File: src/rtl/clock_supervisor_if.sv
// rtl/clock_supervisor_if.sv - DCM supervisor lock/enable/status bundle
interface clock_supervisor_if #(
    parameter int Channels = 4,
    parameter int DivWidth = 8
);
    logic                         dcm_locked;
    logic [Channels*DivWidth-1:0] divisors;
    logic                         dcm_reset;
    logic                         sys_reset;
    logic                         ready;
    logic                         failed;
    logic [7:0]                   retry_count;
    logic [15:0]                  lock_losses;
    logic [Channels-1:0]          clock_en;

    // Supervisor side: consumes lock and divisors, drives resets, status and enables.
    modport slave (
        input  dcm_locked, divisors,
        output dcm_reset, sys_reset, ready, failed, retry_count, lock_losses, clock_en
    );

    // Environment side: the DCM and the divisor source.
    modport master (
        output dcm_locked, divisors,
        input  dcm_reset, sys_reset, ready, failed, retry_count, lock_losses, clock_en
    );
endinterface

File: src/rtl/clock_supervisor.sv
// rtl/clock_supervisor.sv - DCM lock supervisor and clock-enable generator
module clock_supervisor #(
    parameter int Channels       = 4,
    parameter int DivWidth       = 8,
    parameter int DcmResetCycles = 4,
    parameter int LockTimeout    = 1000,
    parameter int StableCycles   = 16,
    parameter int MaxRetries     = 3
) (
    input  logic               clock,
    input  logic               reset,
    clock_supervisor_if.slave  bus
);

    typedef enum logic [2:0] {
        DCMRST   = 3'd0,
        WAITLOCK = 3'd1,
        STABLE   = 3'd2,
        RUN      = 3'd3,
        FAIL     = 3'd4
    } state_t;

    localparam logic [15:0] DcmRstLast = 16'(DcmResetCycles - 1);
    localparam logic [15:0] LockLast   = 16'(LockTimeout - 1);
    localparam logic [15:0] StableLast = 16'(StableCycles - 1);
    localparam logic [7:0]  RetryLimit = 8'(MaxRetries);

    state_t        state_q, state_d;
    logic [15:0]   timer_q, timer_d;
    logic [7:0]    retry_q, retry_d;
    logic [15:0]   losses_q, losses_d;
    logic [1:0]    sync_q;
    logic          locked_s;

    logic [DivWidth-1:0] cnt_q [Channels];
    logic [DivWidth-1:0] cnt_d [Channels];
    logic [DivWidth-1:0] div_q [Channels];
    logic [DivWidth-1:0] div_d [Channels];

    // Terminal count of a channel: divisors 0 and 1 both mean "every cycle".
    function automatic logic [DivWidth-1:0] last_of(input logic [DivWidth-1:0] d);
        return (d == '0) ? '0 : d - DivWidth'(1);
    endfunction

    assign locked_s = sync_q[1];

    // Two-flop synchronizer bringing the asynchronous LOCKED into the clock domain.
    always_ff @(posedge clock or negedge reset) begin
        if (!reset) begin
            sync_q <= '0;
        end else begin
            sync_q <= {sync_q[0], bus.dcm_locked};
        end
    end

    // Supervisor state, shared timer, retry and lock-loss counters.
    always_ff @(posedge clock or negedge reset) begin
        if (!reset) begin
            state_q  <= DCMRST;
            timer_q  <= '0;
            retry_q  <= '0;
            losses_q <= '0;
        end else begin
            state_q  <= state_d;
            timer_q  <= timer_d;
            retry_q  <= retry_d;
            losses_q <= losses_d;
        end
    end

    // Next-state logic; the timer restarts on every state change and idles in RUN/FAIL.
    always_comb begin
        state_d  = state_q;
        timer_d  = (state_q == RUN || state_q == FAIL) ? timer_q : timer_q + 16'd1;
        retry_d  = retry_q;
        losses_d = losses_q;
        case (state_q)
            DCMRST: begin
                if (timer_q == DcmRstLast) state_d = WAITLOCK;
            end
            WAITLOCK: begin
                if (locked_s) begin
                    state_d = STABLE;
                end else if (timer_q == LockLast) begin
                    if (retry_q == RetryLimit) begin
                        state_d = FAIL;
                    end else begin
                        retry_d = retry_q + 8'd1;
                        state_d = DCMRST;
                    end
                end
            end
            STABLE: begin
                if (!locked_s) begin
                    state_d = WAITLOCK;
                end else if (timer_q == StableLast) begin
                    state_d = RUN;
                end
            end
            RUN: begin
                if (!locked_s) begin
                    losses_d = (losses_q == 16'hFFFF) ? losses_q : losses_q + 16'd1;
                    retry_d  = '0;
                    state_d  = DCMRST;
                end
            end
            FAIL: begin
                state_d = FAIL;
            end
            default: begin
                state_d = DCMRST;
            end
        endcase
        if (state_d != state_q) timer_d = '0;
    end

    // Per-channel divider state; divisors are sampled at RUN entry and at each wrap.
    always_ff @(posedge clock or negedge reset) begin
        if (!reset) begin
            for (int i = 0; i < Channels; i++) begin
                cnt_q[i] <= '0;
                div_q[i] <= '0;
            end
        end else begin
            cnt_q <= cnt_d;
            div_q <= div_d;
        end
    end

    // Divider next state: counters sit at zero outside RUN so entry is phase-aligned.
    always_comb begin
        for (int i = 0; i < Channels; i++) begin
            cnt_d[i] = '0;
            div_d[i] = div_q[i];
            if (state_q != RUN && state_d == RUN) begin
                div_d[i] = bus.divisors[i*DivWidth +: DivWidth];
            end else if (state_q == RUN && state_d == RUN) begin
                if (cnt_q[i] == last_of(div_q[i])) begin
                    div_d[i] = bus.divisors[i*DivWidth +: DivWidth];
                end else begin
                    cnt_d[i] = cnt_q[i] + DivWidth'(1);
                end
            end
        end
    end

    // Outputs decoded purely from registered state and counters.
    always_comb begin
        bus.dcm_reset   = (state_q == DCMRST);
        bus.sys_reset   = (state_q != RUN);
        bus.ready       = (state_q == RUN);
        bus.failed      = (state_q == FAIL);
        bus.retry_count = retry_q;
        bus.lock_losses = losses_q;
        bus.clock_en    = '0;
        for (int i = 0; i < Channels; i++) begin
            bus.clock_en[i] = (state_q == RUN) && (cnt_q[i] == '0);
        end
    end

endmodule

File: src/flat_wrapper.sv
// flat-port wrapper written by rule: the top's interface ports become plain ports
module clock_supervisor_flat 
#(
    parameter int Channels       = 4,
    parameter int DivWidth       = 8,
    parameter int DcmResetCycles = 4,
    parameter int LockTimeout    = 1000,
    parameter int StableCycles   = 16,
    parameter int MaxRetries     = 3
)
  (clock, reset, bus_dcm_locked, bus_divisors, bus_dcm_reset, bus_sys_reset, bus_ready, bus_failed, bus_retry_count, bus_lock_losses, bus_clock_en);
  clock_supervisor_if #(.Channels(Channels), .DivWidth(DivWidth)) bus_i ();
  input  logic clock;
  input  logic reset;
  input wire logic [$bits(bus_i.dcm_locked)-1:0] bus_dcm_locked;
  input wire logic [$bits(bus_i.divisors)-1:0] bus_divisors;
  output wire logic [$bits(bus_i.dcm_reset)-1:0] bus_dcm_reset;
  output wire logic [$bits(bus_i.sys_reset)-1:0] bus_sys_reset;
  output wire logic [$bits(bus_i.ready)-1:0] bus_ready;
  output wire logic [$bits(bus_i.failed)-1:0] bus_failed;
  output wire logic [$bits(bus_i.retry_count)-1:0] bus_retry_count;
  output wire logic [$bits(bus_i.lock_losses)-1:0] bus_lock_losses;
  output wire logic [$bits(bus_i.clock_en)-1:0] bus_clock_en;
  assign bus_i.dcm_locked = bus_dcm_locked;
  assign bus_i.divisors = bus_divisors;
  assign bus_dcm_reset = bus_i.dcm_reset;
  assign bus_sys_reset = bus_i.sys_reset;
  assign bus_ready = bus_i.ready;
  assign bus_failed = bus_i.failed;
  assign bus_retry_count = bus_i.retry_count;
  assign bus_lock_losses = bus_i.lock_losses;
  assign bus_clock_en = bus_i.clock_en;
  clock_supervisor #(.Channels(Channels), .DivWidth(DivWidth), .DcmResetCycles(DcmResetCycles), .LockTimeout(LockTimeout), .StableCycles(StableCycles), .MaxRetries(MaxRetries)) u_core (.clock(clock), .reset(reset), .bus(bus_i));
endmodule
File: config.mk
export PLATFORM = asap7
export DESIGN_NAME = clock_supervisor_flat
export DESIGN_NICKNAME = d
export VERILOG_FILES = /design/src/rtl/clock_supervisor_if.sv /design/src/rtl/clock_supervisor.sv /design/src/flat_wrapper.sv
export SDC_FILE = /design/constraint.sdc
export NUM_CORES = 1
export LEC_CHECK = 0
export BUFFER_PORTS_ARGS = -buffer_cell BUFx3_ASAP7_75t_R
export CAP_MARGIN = 20
export CORE_MARGIN = 1
export CORE_UTILIZATION = 35
export CORNER = TC
export DETAILED_ROUTE_END_ITERATION = 10
export SYNTH_ARGS = -nofsm -noshare
export SYNTH_HDL_FRONTEND = slang
export SYNTH_SLANG_ARGS = --single-unit
export TNS_END_PERCENT = 10
File: constraint.sdc
# times in ps, capacitances in fF
create_clock -name clock -period 826 [get_ports clock]
set_clock_uncertainty 5 [all_clocks]
set_input_delay 0 -clock clock [delete_from_list [all_inputs] [get_ports clock]]
set_output_delay 0 -clock clock [all_outputs]
set_load 0.5 [all_outputs]
==> impl_metrics.tcl, run 1 <==
set metrics [dict create \
    setup_viol 0 \
    cpMaxStageDelayCell "DFFASRHQNx1" \
    crit_top_cell "AO21x2" \
    die_h_um 18.8 \
    cts_buffers 9 \
    hold_class "in -> async" \
    route.m4.wl_um 111 \
    cp.required_ps 886 \
    htree_levels 3 \
    first_iter_violations 125 \
    wire_per_inst_um 1.68 \
    syn_area_per_cell_sq_um 0.142 \
    path_cells "INVx1, AND4x1, AO21x1, AO221x1, AND3x1, AO21x2, NOR2x1, AO21x2, BUFx2" \
    ios 67 \
    dr_wl_m3_um 934 \
    viasPerCell 6.63 \
    worst-setup-path-type "reg -> reg" \
    yosys.area.top_type "DFFASRHQNx1" \
    use_m2_pct 15.1 \
    hold_viol_final 8 \
    vias 7273 \
    place_inst 957 \
    synth_top_area_share_pct 41.8 \
    p_comb_share_pct 49.8 \
    grt_max_degree 58 \
    setup_slack_ps 349 \
    cellPowerDensity_nw_per_um2 4620 \
    die_area_sq_um 353 \
    initial_utilization_pct 35.8 \
    drive_above_1_share_pct 35.4 \
    core_area_sq_um 276 \
    p_leak_nw 89.3 \
    ys.flop_type "DFFASRHQNx1" \
    grt_pass1_vias 6775 \
    crit_arrival_ps 537 \
    whs_ps -1.47 \
    fin_nets 1006 \
    pwr-share-seq_pct 35.6 \
    yosysUniqueCellTypes 45 \
    wl_um 1850 \
    nFillCells 1450 \
    gp_congestion 0.529 \
    worst_pin_slew_ps 167 \
    netlist_area_sq_um 98.8 \
    areaGrowthSynthToFinish_pct 21.7 \
    switchingPower_uw 219 \
    crit_path_max_incr_delay_ps 94 \
    fin_area_sq_um 120 \
    relSlewSlack_pct 47.8 \
    die_w_um 18.8 \
    synthCells 698 \
    ir_worst_vdd_uv 1350 \
    cts_setup_buffers 0 \
    crit_fanout 17 \
    dp_slack_ps 355 \
    fin_crit_sh_pct 57.8 \
    cts_hold_buf 125 \
    violations "hold timing" \
    root_buffer "BUFx4" \
    synth-seq-cells 109 \
    track_usage_pct 6.53 \
    cts_buffer_depth 2 \
    port_buffers 66 \
    fin_crit_ps 477 \
    rsz0062_at_grt "no" \
    hpwl_um 1330 \
    tns_ps 0 \
    grtUsagem4_pct 1.72 \
    drc 0 \
    yosysWarnings 1 \
    max_freq_mhz 2100 \
    clockPowerShare_pct 14.6 \
    ant_nets 0 \
    clk_pin_slew_ps 31 \
    fin_cells 1097 \
    reg2reg_slack_ps 349 \
    rows 61 \
    cap_violations 0 \
    grt_pass1_wl_um 3040 \
    grt_overflow_total 0 \
    insertedDiodeCount 0 \
    clk_latency_ps 68 \
    dr.pass1.iters 4 \
    status "finished with violations" \
    async_reset_ff_share_pct 100 \
    startpoint_type "flip-flop" \
    synth_area_leaders "DFFASRHQNx1 42%, AND3x1 6.1%, OR3x1 5.0%" \
    placed_area_sq_um 109 \
    sw_frac_of_total_pct 39.3 \
    synth_seq_area_share_pct 41.8 \
    m2_length_um 746 \
    p_int_uw 337 \
    slew_violations 0 \
    grt_use_m3_pct 13.4 \
    top_usage_layer "M2" \
    cts_sinks 109 \
    crit_path_end_kind "flip-flop" \
    cts_tree "done" \
    reg2reg_depth 9 \
]
-- critical path: cells and delay by family, from the launching register on --
family | cells | cell delay (ps)
and+or+nand+nor | 3 | 173
AOI/OAI and AO/OA | 4 | 151
DFF | 1 | 94
buffers and inverters | 2 | 44
-- final cells by class --
class                           instances  area [sq um]  share of cell area (%)
Clock buffer                           12          1.34                    1.12
Clock inverter                          3         0.248                   0.206
Inverter                               69          3.08                    2.56
Multi-Input combinational cell        481          50.8                    42.3
Sequential cell                       109          41.3                    34.4
Tap cell                              122          3.56                    2.96
Tie cell                              109          4.77                    3.97
Timing Repair Buffer                  192          15.1                    12.5
-- path summary, 6_finish.rpt --
path	end	start
worst max-delay path	u_core.div_q[31]	u_core.state_q[0]
worst min-delay path	u_core.cnt_q[12]	reset
worst max register to register	u_core.div_q[31]	u_core.state_q[0]
worst min register to register	u_core.sync_q[1]	u_core.sync_q[0]
max in group asynchronous	u_core.bus.lock_losses[1]	reset
min in group clock	u_core.sync_q[0]	bus_dcm_locked
-- cells in the mapped netlist (18+ instances only) --
cell type,number
OA21x2,28
INVx1,66
DFFASRHQNx1,109
XOR2x2,18
XNOR2x2,29
OAI21x1,21
OR3x1,57
AO21x1,32
AND3x1,69
AND4x1,22
BUFx2,24
NAND2x1,37
NOR2x1,33
AND2x2,25
-- power by group through the flow --
stage / combinational, mW / sequential, mW / clock [mW]
after floorplan: 0.262 / 0.176 / 0
after global placement: 0.252 / 0.203 / 0
after detailed placement: 0.253 / 0.202 / 0
after CTS: 0.278 / 0.198 / 0.0832
after global routing: 0.292 / 0.202 / 0.0877
final: 0.277 / 0.198 / 0.0809
-- registers in the layout (all words and copies together), names as in the netlist --
name,flops
u_core.timer_q,16
u_core.state_q,3
u_core.sync_q,2
u_core.bus.lock_losses,16
u_core.bus.retry_count,8
u_core.cnt_q,32
u_core.div_q,32
-- kinds of logic (layout without fill, tap and decap cells) --
| family | count (synthesis) | count (layout) | synth area share [%] |
|---|---|---|---|
| other | 1 | 109 | 0.0443 |
| AOI/OAI and AO/OA | 133 | 133 | 15.0 |
| xor gates and xnor gates | 47 | 47 | 7.63 |
| DFF | 109 | 109 | 41.8 |
| and+or+nand+nor | 300 | 300 | 28.6 |
| adders and majority gates | 1 | 1 | 0.133 |
| buffers and inverters | 107 | 276 | 6.69 |
-- through the flow --
step	total power, mW	hold slack (ps)	utilization, %
floorplan	0.438	-26.2	-
global placement	0.454	0.0314	39.7
detailed placement	0.455	0.231	39.7
CTS	0.560	0.400	43.6
global route	0.582	0.491	43.6
finish	0.556	-1.47	43.6
-- placed cells by master (no fill, tap or decap), types with 18 or more instances in the layout --
master,netlist,final
OA21x2,28,28
NOR2x1,33,33
BUFx2,24,125
XOR2x2,18,18
AO21x1,32,32
BUFx3,6,67
AND4x1,22,22
INVx1,66,66
OAI21x1,21,21
AND3x1,69,69
TIEHIx1,1,109
AND2x2,25,25
DFFASRHQNx1,109,109
NAND2x1,37,37
XNOR2x2,29,29
OR3x1,57,57
-- layer usage --
metal  up-vias  share of wire, %
M7           -                 0
M6           0                 0
M5           0               2.9
M4          57               6.0
M3         268                51
M2        4087                40
M1        2861                 -
Power figures use the tool's default switching activity.
==> inputs of run 2 (changes only) <==
==> constraint.sdc (replaced) <==
# times in ps, capacitances in fF
create_clock -name clock -period 490 [get_ports clock]
set_clock_uncertainty 5 [all_clocks]
set_input_delay 0 -clock clock [delete_from_list [all_inputs] [get_ports clock]]
set_output_delay 0 -clock clock [all_outputs]
set_load 0.5 [all_outputs]
==> run 2 against run 1 <==
Compared with the run above: the run now ends clean; critical path depth did not move; sequential share of layout area fell by 0.17 points; maximum frequency rose by 7.4%; combinational power rose by 71%.
==> impl_metrics.tcl, run 2 (synthesized netlist as in run 1, its figures left out) <==
set metrics [dict create \
    status "completed" \
    cts_sinks 109 \
    insertedDiodeCount 0 \
    mostFrequentLayoutCells "126 x BUFx2, 109 x DFFASRHQNx1, 109 x TIEHIx1, 73 x BUFx3, 69 x AND3x1" \
    ir_worst_vdd_uv 3140 \
    clk_latency_ps 70 \
    wl_um 1920 \
    dr.pass1.iters 3 \
    fin_cells 1105 \
    cellPowerDensity_nw_per_um2 7850 \
    ios 67 \
    track_usage_pct 6.78 \
    cap_violations 0 \
    die_w_um 18.8 \
    fin_crit_sh_pct 90.7 \
    nFillCells 1472 \
    switchingPower_uw 381 \
    die_area_sq_um 353 \
    p_int_uw 567 \
    final_common_cell "BUFx2" \
    drc 0 \
    crit_arrival_ps 497 \
    reg.largest.list "u_core.cnt_q: 32 flops, u_core.div_q: 32 flops" \
    areaGrowthSynthToFinish_pct 22.3 \
    startpoint_type "flip-flop" \
    core_area_sq_um 276 \
    crit_path_end_kind "flip-flop" \
    rows 61 \
    wire_per_inst_um 1.73 \
    htree_levels 3 \
    fin_crit_ps 444 \
    place_inst 963 \
    rsz0062_at_grt "no" \
    die_h_um 18.8 \
    cts_tree "done" \
    cts_setup_buffers 0 \
    hpwl_um 1320 \
    port_buffers 66 \
    grt_max_degree 43 \
    p_comb_share_pct 50.1 \
    setup_viol 0 \
    relSlewSlack_pct 32.6 \
    viasPerCell 6.68 \
    fin_area_sq_um 121 \
    sw_frac_of_total_pct 40.2 \
    vias 7378 \
    max_freq_mhz 2250 \
    worst-setup-path-type "reg -> reg" \
    ant_nets 0 \
    drive_above_1_share_pct 35.9 \
    clockPowerShare_pct 15.0 \
    cp.required_ps 543 \
    clk_pin_slew_ps 34 \
    cts_buffers 9 \
    cts_buffer_depth 2 \
    root_buffer "BUFx4" \
    power.total_uw 948 \
    multi_input_area_sq_um 50.8 \
    hold_viol_final 0 \
    grt_pass1_wl_um 3160 \
    crit_fanout 12 \
    seq_area_sq_um 41.3 \
    gp_congestion 0.541 \
    slew_violations 0 \
    initial_utilization_pct 35.8 \
    placed_area_sq_um 110 \
    tns_ps 0 \
    pwr-share-seq_pct 34.9 \
    grt_overflow_total 0 \
    p_leak_nw 90.3 \
    fin_nets 1013 \
    grt_pass1_vias 6915 \
    worst_pin_slew_ps 216 \
    first_iter_violations 188 \
    hold_class "in -> async" \
]
==> run 2: changes by cell type in the layout (fill, tap and decap cells not counted), sizes merged <==
cell	change
INV	+3
BUF	+5
==> run 2: routing by layer <==
metal / up-vias / routed length, um / track usage [%]
M1: 2876 / - / -
M2: 4151 / 764 / 15.6
M3: 291 / 977 / 14.2
M4: 60 / 117 / 1.32
M5: 0 / 57 / 1.95
M6: 0 / 0 / 0
M7: - / 0 / 0
==> run 2: final timing paths <==
path,depth (start not counted),startpoint,slack (ps),endpoint
hold reg to reg,1,u_core.sync_q[0],41,u_core.sync_q[1]
max in group asynchronous,5,reset,403,u_core.cnt_q[26]
hold / removal,5,reset,2,u_core.bus.retry_count[4]
setup / recovery,9,u_core.div_q[0],46,u_core.div_q[7]
min in group clock,6,bus_divisors[30],5,u_core.div_q[6]
setup reg to reg,9,u_core.div_q[0],46,u_core.div_q[7]
==> run 2: repair_timing <==
action,CTS,global route
endpoints found under the setup margin,0,0
resized for setup,0,0
hold buffers,125,1
endpoints found under the hold margin,75,1
==> run 2: per-stage QoR <==
step	hold WS (ps)	util, %	setup WS, ps
after CTS	2.39	43.8	49.6
after detailed placement	-0.740	39.9	66.6
after global routing	2.45	43.8	32.5
after floorplan	-26.2	-	94.3
final	2.07	43.8	45.8
after global placement	-0.768	39.9	69.1
==> run 2: cell type report <==
| cell class | count | share of cell area (%) |
|---|---|---|
| flip-flops and latches | 109 | 34.2 |
| repair buffers | 199 | 12.9 |
| clock inverters | 6 | 0.459 |
| well taps | 122 | 2.95 |
| inverters | 69 | 2.55 |
| multi-input cells | 481 | 42.1 |
| tie cells | 109 | 3.95 |
| clock buffers | 10 | 0.929 |
==> run 2: critical path, cell delays in order, from the launching register on <==
cell	delay, ps
DFFASRHQNx1	86
AND4x1	84
NAND2x1	35
AND4x1	28
OR5x1	45
OR4x1	39
OA31x2	40
NOR2x2	27
AO21x1	25
BUFx2	17
==> run 2: power groups by stage <==
stage	clock network (mW)	registers (mW)	logic, mW
2_1_floorplan	0	0.297	0.442
3_3_place_gp	0	0.338	0.432
3_5_place_dp	0	0.338	0.433
4_1_cts	0.146	0.332	0.475
5_1_grt	0.153	0.337	0.499
6_report	0.142	0.331	0.475
==> inputs of run 3 (changes only) <==
--- a/config.mk
+++ b/config.mk
@@ -7,10 +7,15 @@
 export LEC_CHECK = 0
 export BUFFER_PORTS_ARGS = -buffer_cell BUFx3_ASAP7_75t_R
 export CAP_MARGIN = 20
+export CELL_PAD_IN_SITES_DETAIL_PLACEMENT = 0
+export CELL_PAD_IN_SITES_GLOBAL_PLACEMENT = 1
 export CORE_MARGIN = 1
 export CORE_UTILIZATION = 35
 export CORNER = TC
+export CTS_CLUSTER_SIZE = 25
 export DETAILED_ROUTE_END_ITERATION = 10
+export PLACE_DENSITY_LB_ADDON = 0.1
+export SLEW_MARGIN = 40
 export SYNTH_ARGS = -nofsm -noshare
 export SYNTH_HDL_FRONTEND = slang
 export SYNTH_SLANG_ARGS = --single-unit
==> run 3 against run 2 <==
Compared with the run above: hold slack improved by 0.92 ps; wire length increased by 5.7%; largest power group unchanged; design area is 0.65% higher; clock power rose by 6%; critical path depth did not move.
==> impl_metrics.tcl, run 3 (synthesized netlist as in run 1, its figures left out) <==
set metrics [dict create \
    clockPowerShare_pct 15.6 \
    power.total_uw 963 \
    die_area_sq_um 353 \
    hold_viol_final 0 \
    core_area_sq_um 276 \
    crit_top_cell "AND4x1" \
    worst-setup-path-type "reg -> reg" \
    mostFrequentLayoutCells "127 x BUFx2, 109 x DFFASRHQNx1, 109 x TIEHIx1, 71 x BUFx3, 69 x AND3x1" \
    worst_pin_slew_ps 107 \
    grt_max_degree 51 \
    fin_crit_sh_pct 89.9 \
    crit_path_end_kind "flip-flop" \
    hpwl_um 1420 \
    p_comb_share_pct 49.9 \
    nFillCells 1420 \
    gp_congestion 0.521 \
    seq_area_sq_um 41.3 \
    wl_um 2020 \
    path_buf_inv 1 \
    multi_input_area_sq_um 50.8 \
    grt_overflow_total 0 \
    grt_pass1_vias 7101 \
    tns_ps 0 \
    clk_latency_ps 69 \
    fin_nets 1015 \
    initial_utilization_pct 35.8 \
    port_buffers 66 \
    place_inst 964 \
    ant_nets 0 \
    reg.largest.list "u_core.cnt_q: 32 flops, u_core.div_q: 32 flops" \
    htree_levels 3 \
    drc 0 \
    sw_frac_of_total_pct 39.7 \
    crit_arrival_ps 491 \
    drive_above_1_share_pct 36.0 \
    track_usage_pct 7.13 \
    cellPowerDensity_nw_per_um2 7920 \
    cts_tree "done" \
    first_iter_violations 107 \
    die_h_um 18.8 \
    grt_pass1_wl_um 3320 \
    cap_violations 0 \
    m2_length_um 800 \
    cts_buffer_depth 2 \
    p_leak_nw 91.6 \
    whs_ps 2.99 \
    switchingPower_uw 382 \
    root_buffer "BUFx4" \
    crit_fanout 12 \
    final_common_cell "BUFx2" \
    dr_wl_m3_um 1060 \
    areaGrowthSynthToFinish_pct 23.1 \
    setup_viol 0 \
    cpMaxStageDelayCell "DFFASRHQNx1" \
    slew_violations 0 \
    startpoint_type "flip-flop" \
    ir_worst_vdd_uv 2770 \
    vias 7452 \
    wire_per_inst_um 1.83 \
    route.m4.wl_um 111 \
    critPathTopFamily "simple AND/OR/NAND/NOR gates" \
    path_cells "AND4x1, NAND2x1, AND4x1, OR5x1, OR4x1, OA31x2, NOR2x2, AO21x1, BUFx2" \
    ios 67 \
    p_int_uw 581 \
    max_freq_mhz 2270 \
    rsz0062_at_grt "no" \
    insertedDiodeCount 0 \
    post_cts_resized 0 \
    die_w_um 18.8 \
    cts_buffers 9 \
    status "completed" \
    hold_class "in -> async" \
    cp.required_ps 540 \
    fin_crit_ps 441 \
    viasPerCell 6.73 \
    clk_pin_slew_ps 31 \
    dr.pass1.iters 4 \
    fin_cells 1107 \
    crit_path_max_incr_delay_ps 86 \
    pwr-share-seq_pct 34.5 \
    relSlewSlack_pct 66.5 \
    cts_sinks 109 \
    rows 61 \
]
[run 3: changes by cell type in the layout (fill, tap and decap cells not counted), sizes merged]
cell  before  now
INV       75   73
BUF      209  213
[run 3: area by class of cell]
class,count,share of cell area [%]
clock inverter,4,0.276
sequential,109,34.0
clock buffer,12,1.24
inverter,69,2.53
tap,122,2.93
tie,109,3.92
multi-input combinational,481,41.8
timing repair buffer,201,13.3
[run 3: worst reg2reg max path, stage delays in order, from the launching register on]
cell	delay [ps]
DFFASRHQNx1	86
AND4x1	83
NAND2x1	35
AND4x1	27
OR5x1	44
OR4x1	39
OA31x2	40
NOR2x2	27
AO21x1	25
BUFx2	18
[run 3: metal layers]
metal / vias to the layer above / global-route usage [%] / share of wire [%]
M5: 0 / 1.90 / 2.6
M4: 53 / 1.41 / 5.5
M3: 265 / 15.3 / 52
M1: 2880 / - / -
M2: 4254 / 16.2 / 40
M6: 0 / 0 / 0
M7: - / 0 / 0
[run 3: power groups by stage]
stage	Sequential [mW]	Clock (mW)	Combinational [mW]
floorplan	0.297	0	0.442
global placement	0.338	0	0.433
detailed placement	0.339	0	0.438
CTS	0.332	0.154	0.480
global route	0.338	0.161	0.505
finish	0.332	0.150	0.481
[run 3: metrics by stage]
step           area, sq um  setup slack [ps]  util (%)
5_1_grt                122              36.0      44.1
3_5_place_dp           110              68.0      40.1
2_1_floorplan          104              94.3         -
6_report               122              49.3      44.1
4_1_cts                122              51.0      44.1
3_3_place_gp           110              72.5      39.9
[run 3: worst paths after layout]
| kind | end | from | cells after the start | slack [ps] |
|---|---|---|---|---|
| min in group clock | u_core.div_q[25] | bus_divisors[1] | 6 | 7 |
| hold / removal | u_core.bus.retry_count[6] | reset | 6 | 3 |
| hold reg to reg | u_core.sync_q[1] | u_core.sync_q[0] | 1 | 42 |
| setup / recovery | u_core.div_q[3] | u_core.div_q[0] | 9 | 49 |
| max in group asynchronous | u_core.cnt_q[7] | reset | 8 | 378 |
| setup reg to reg | u_core.div_q[3] | u_core.div_q[0] | 9 | 49 |
[run 3: timing repair]
| action | CTS | global route |
|---|---|---|
| hold buffers | 127 | 0 |
| setup buffers | 0 | 0 |
| endpoints found under the hold margin | 142 | 0 |
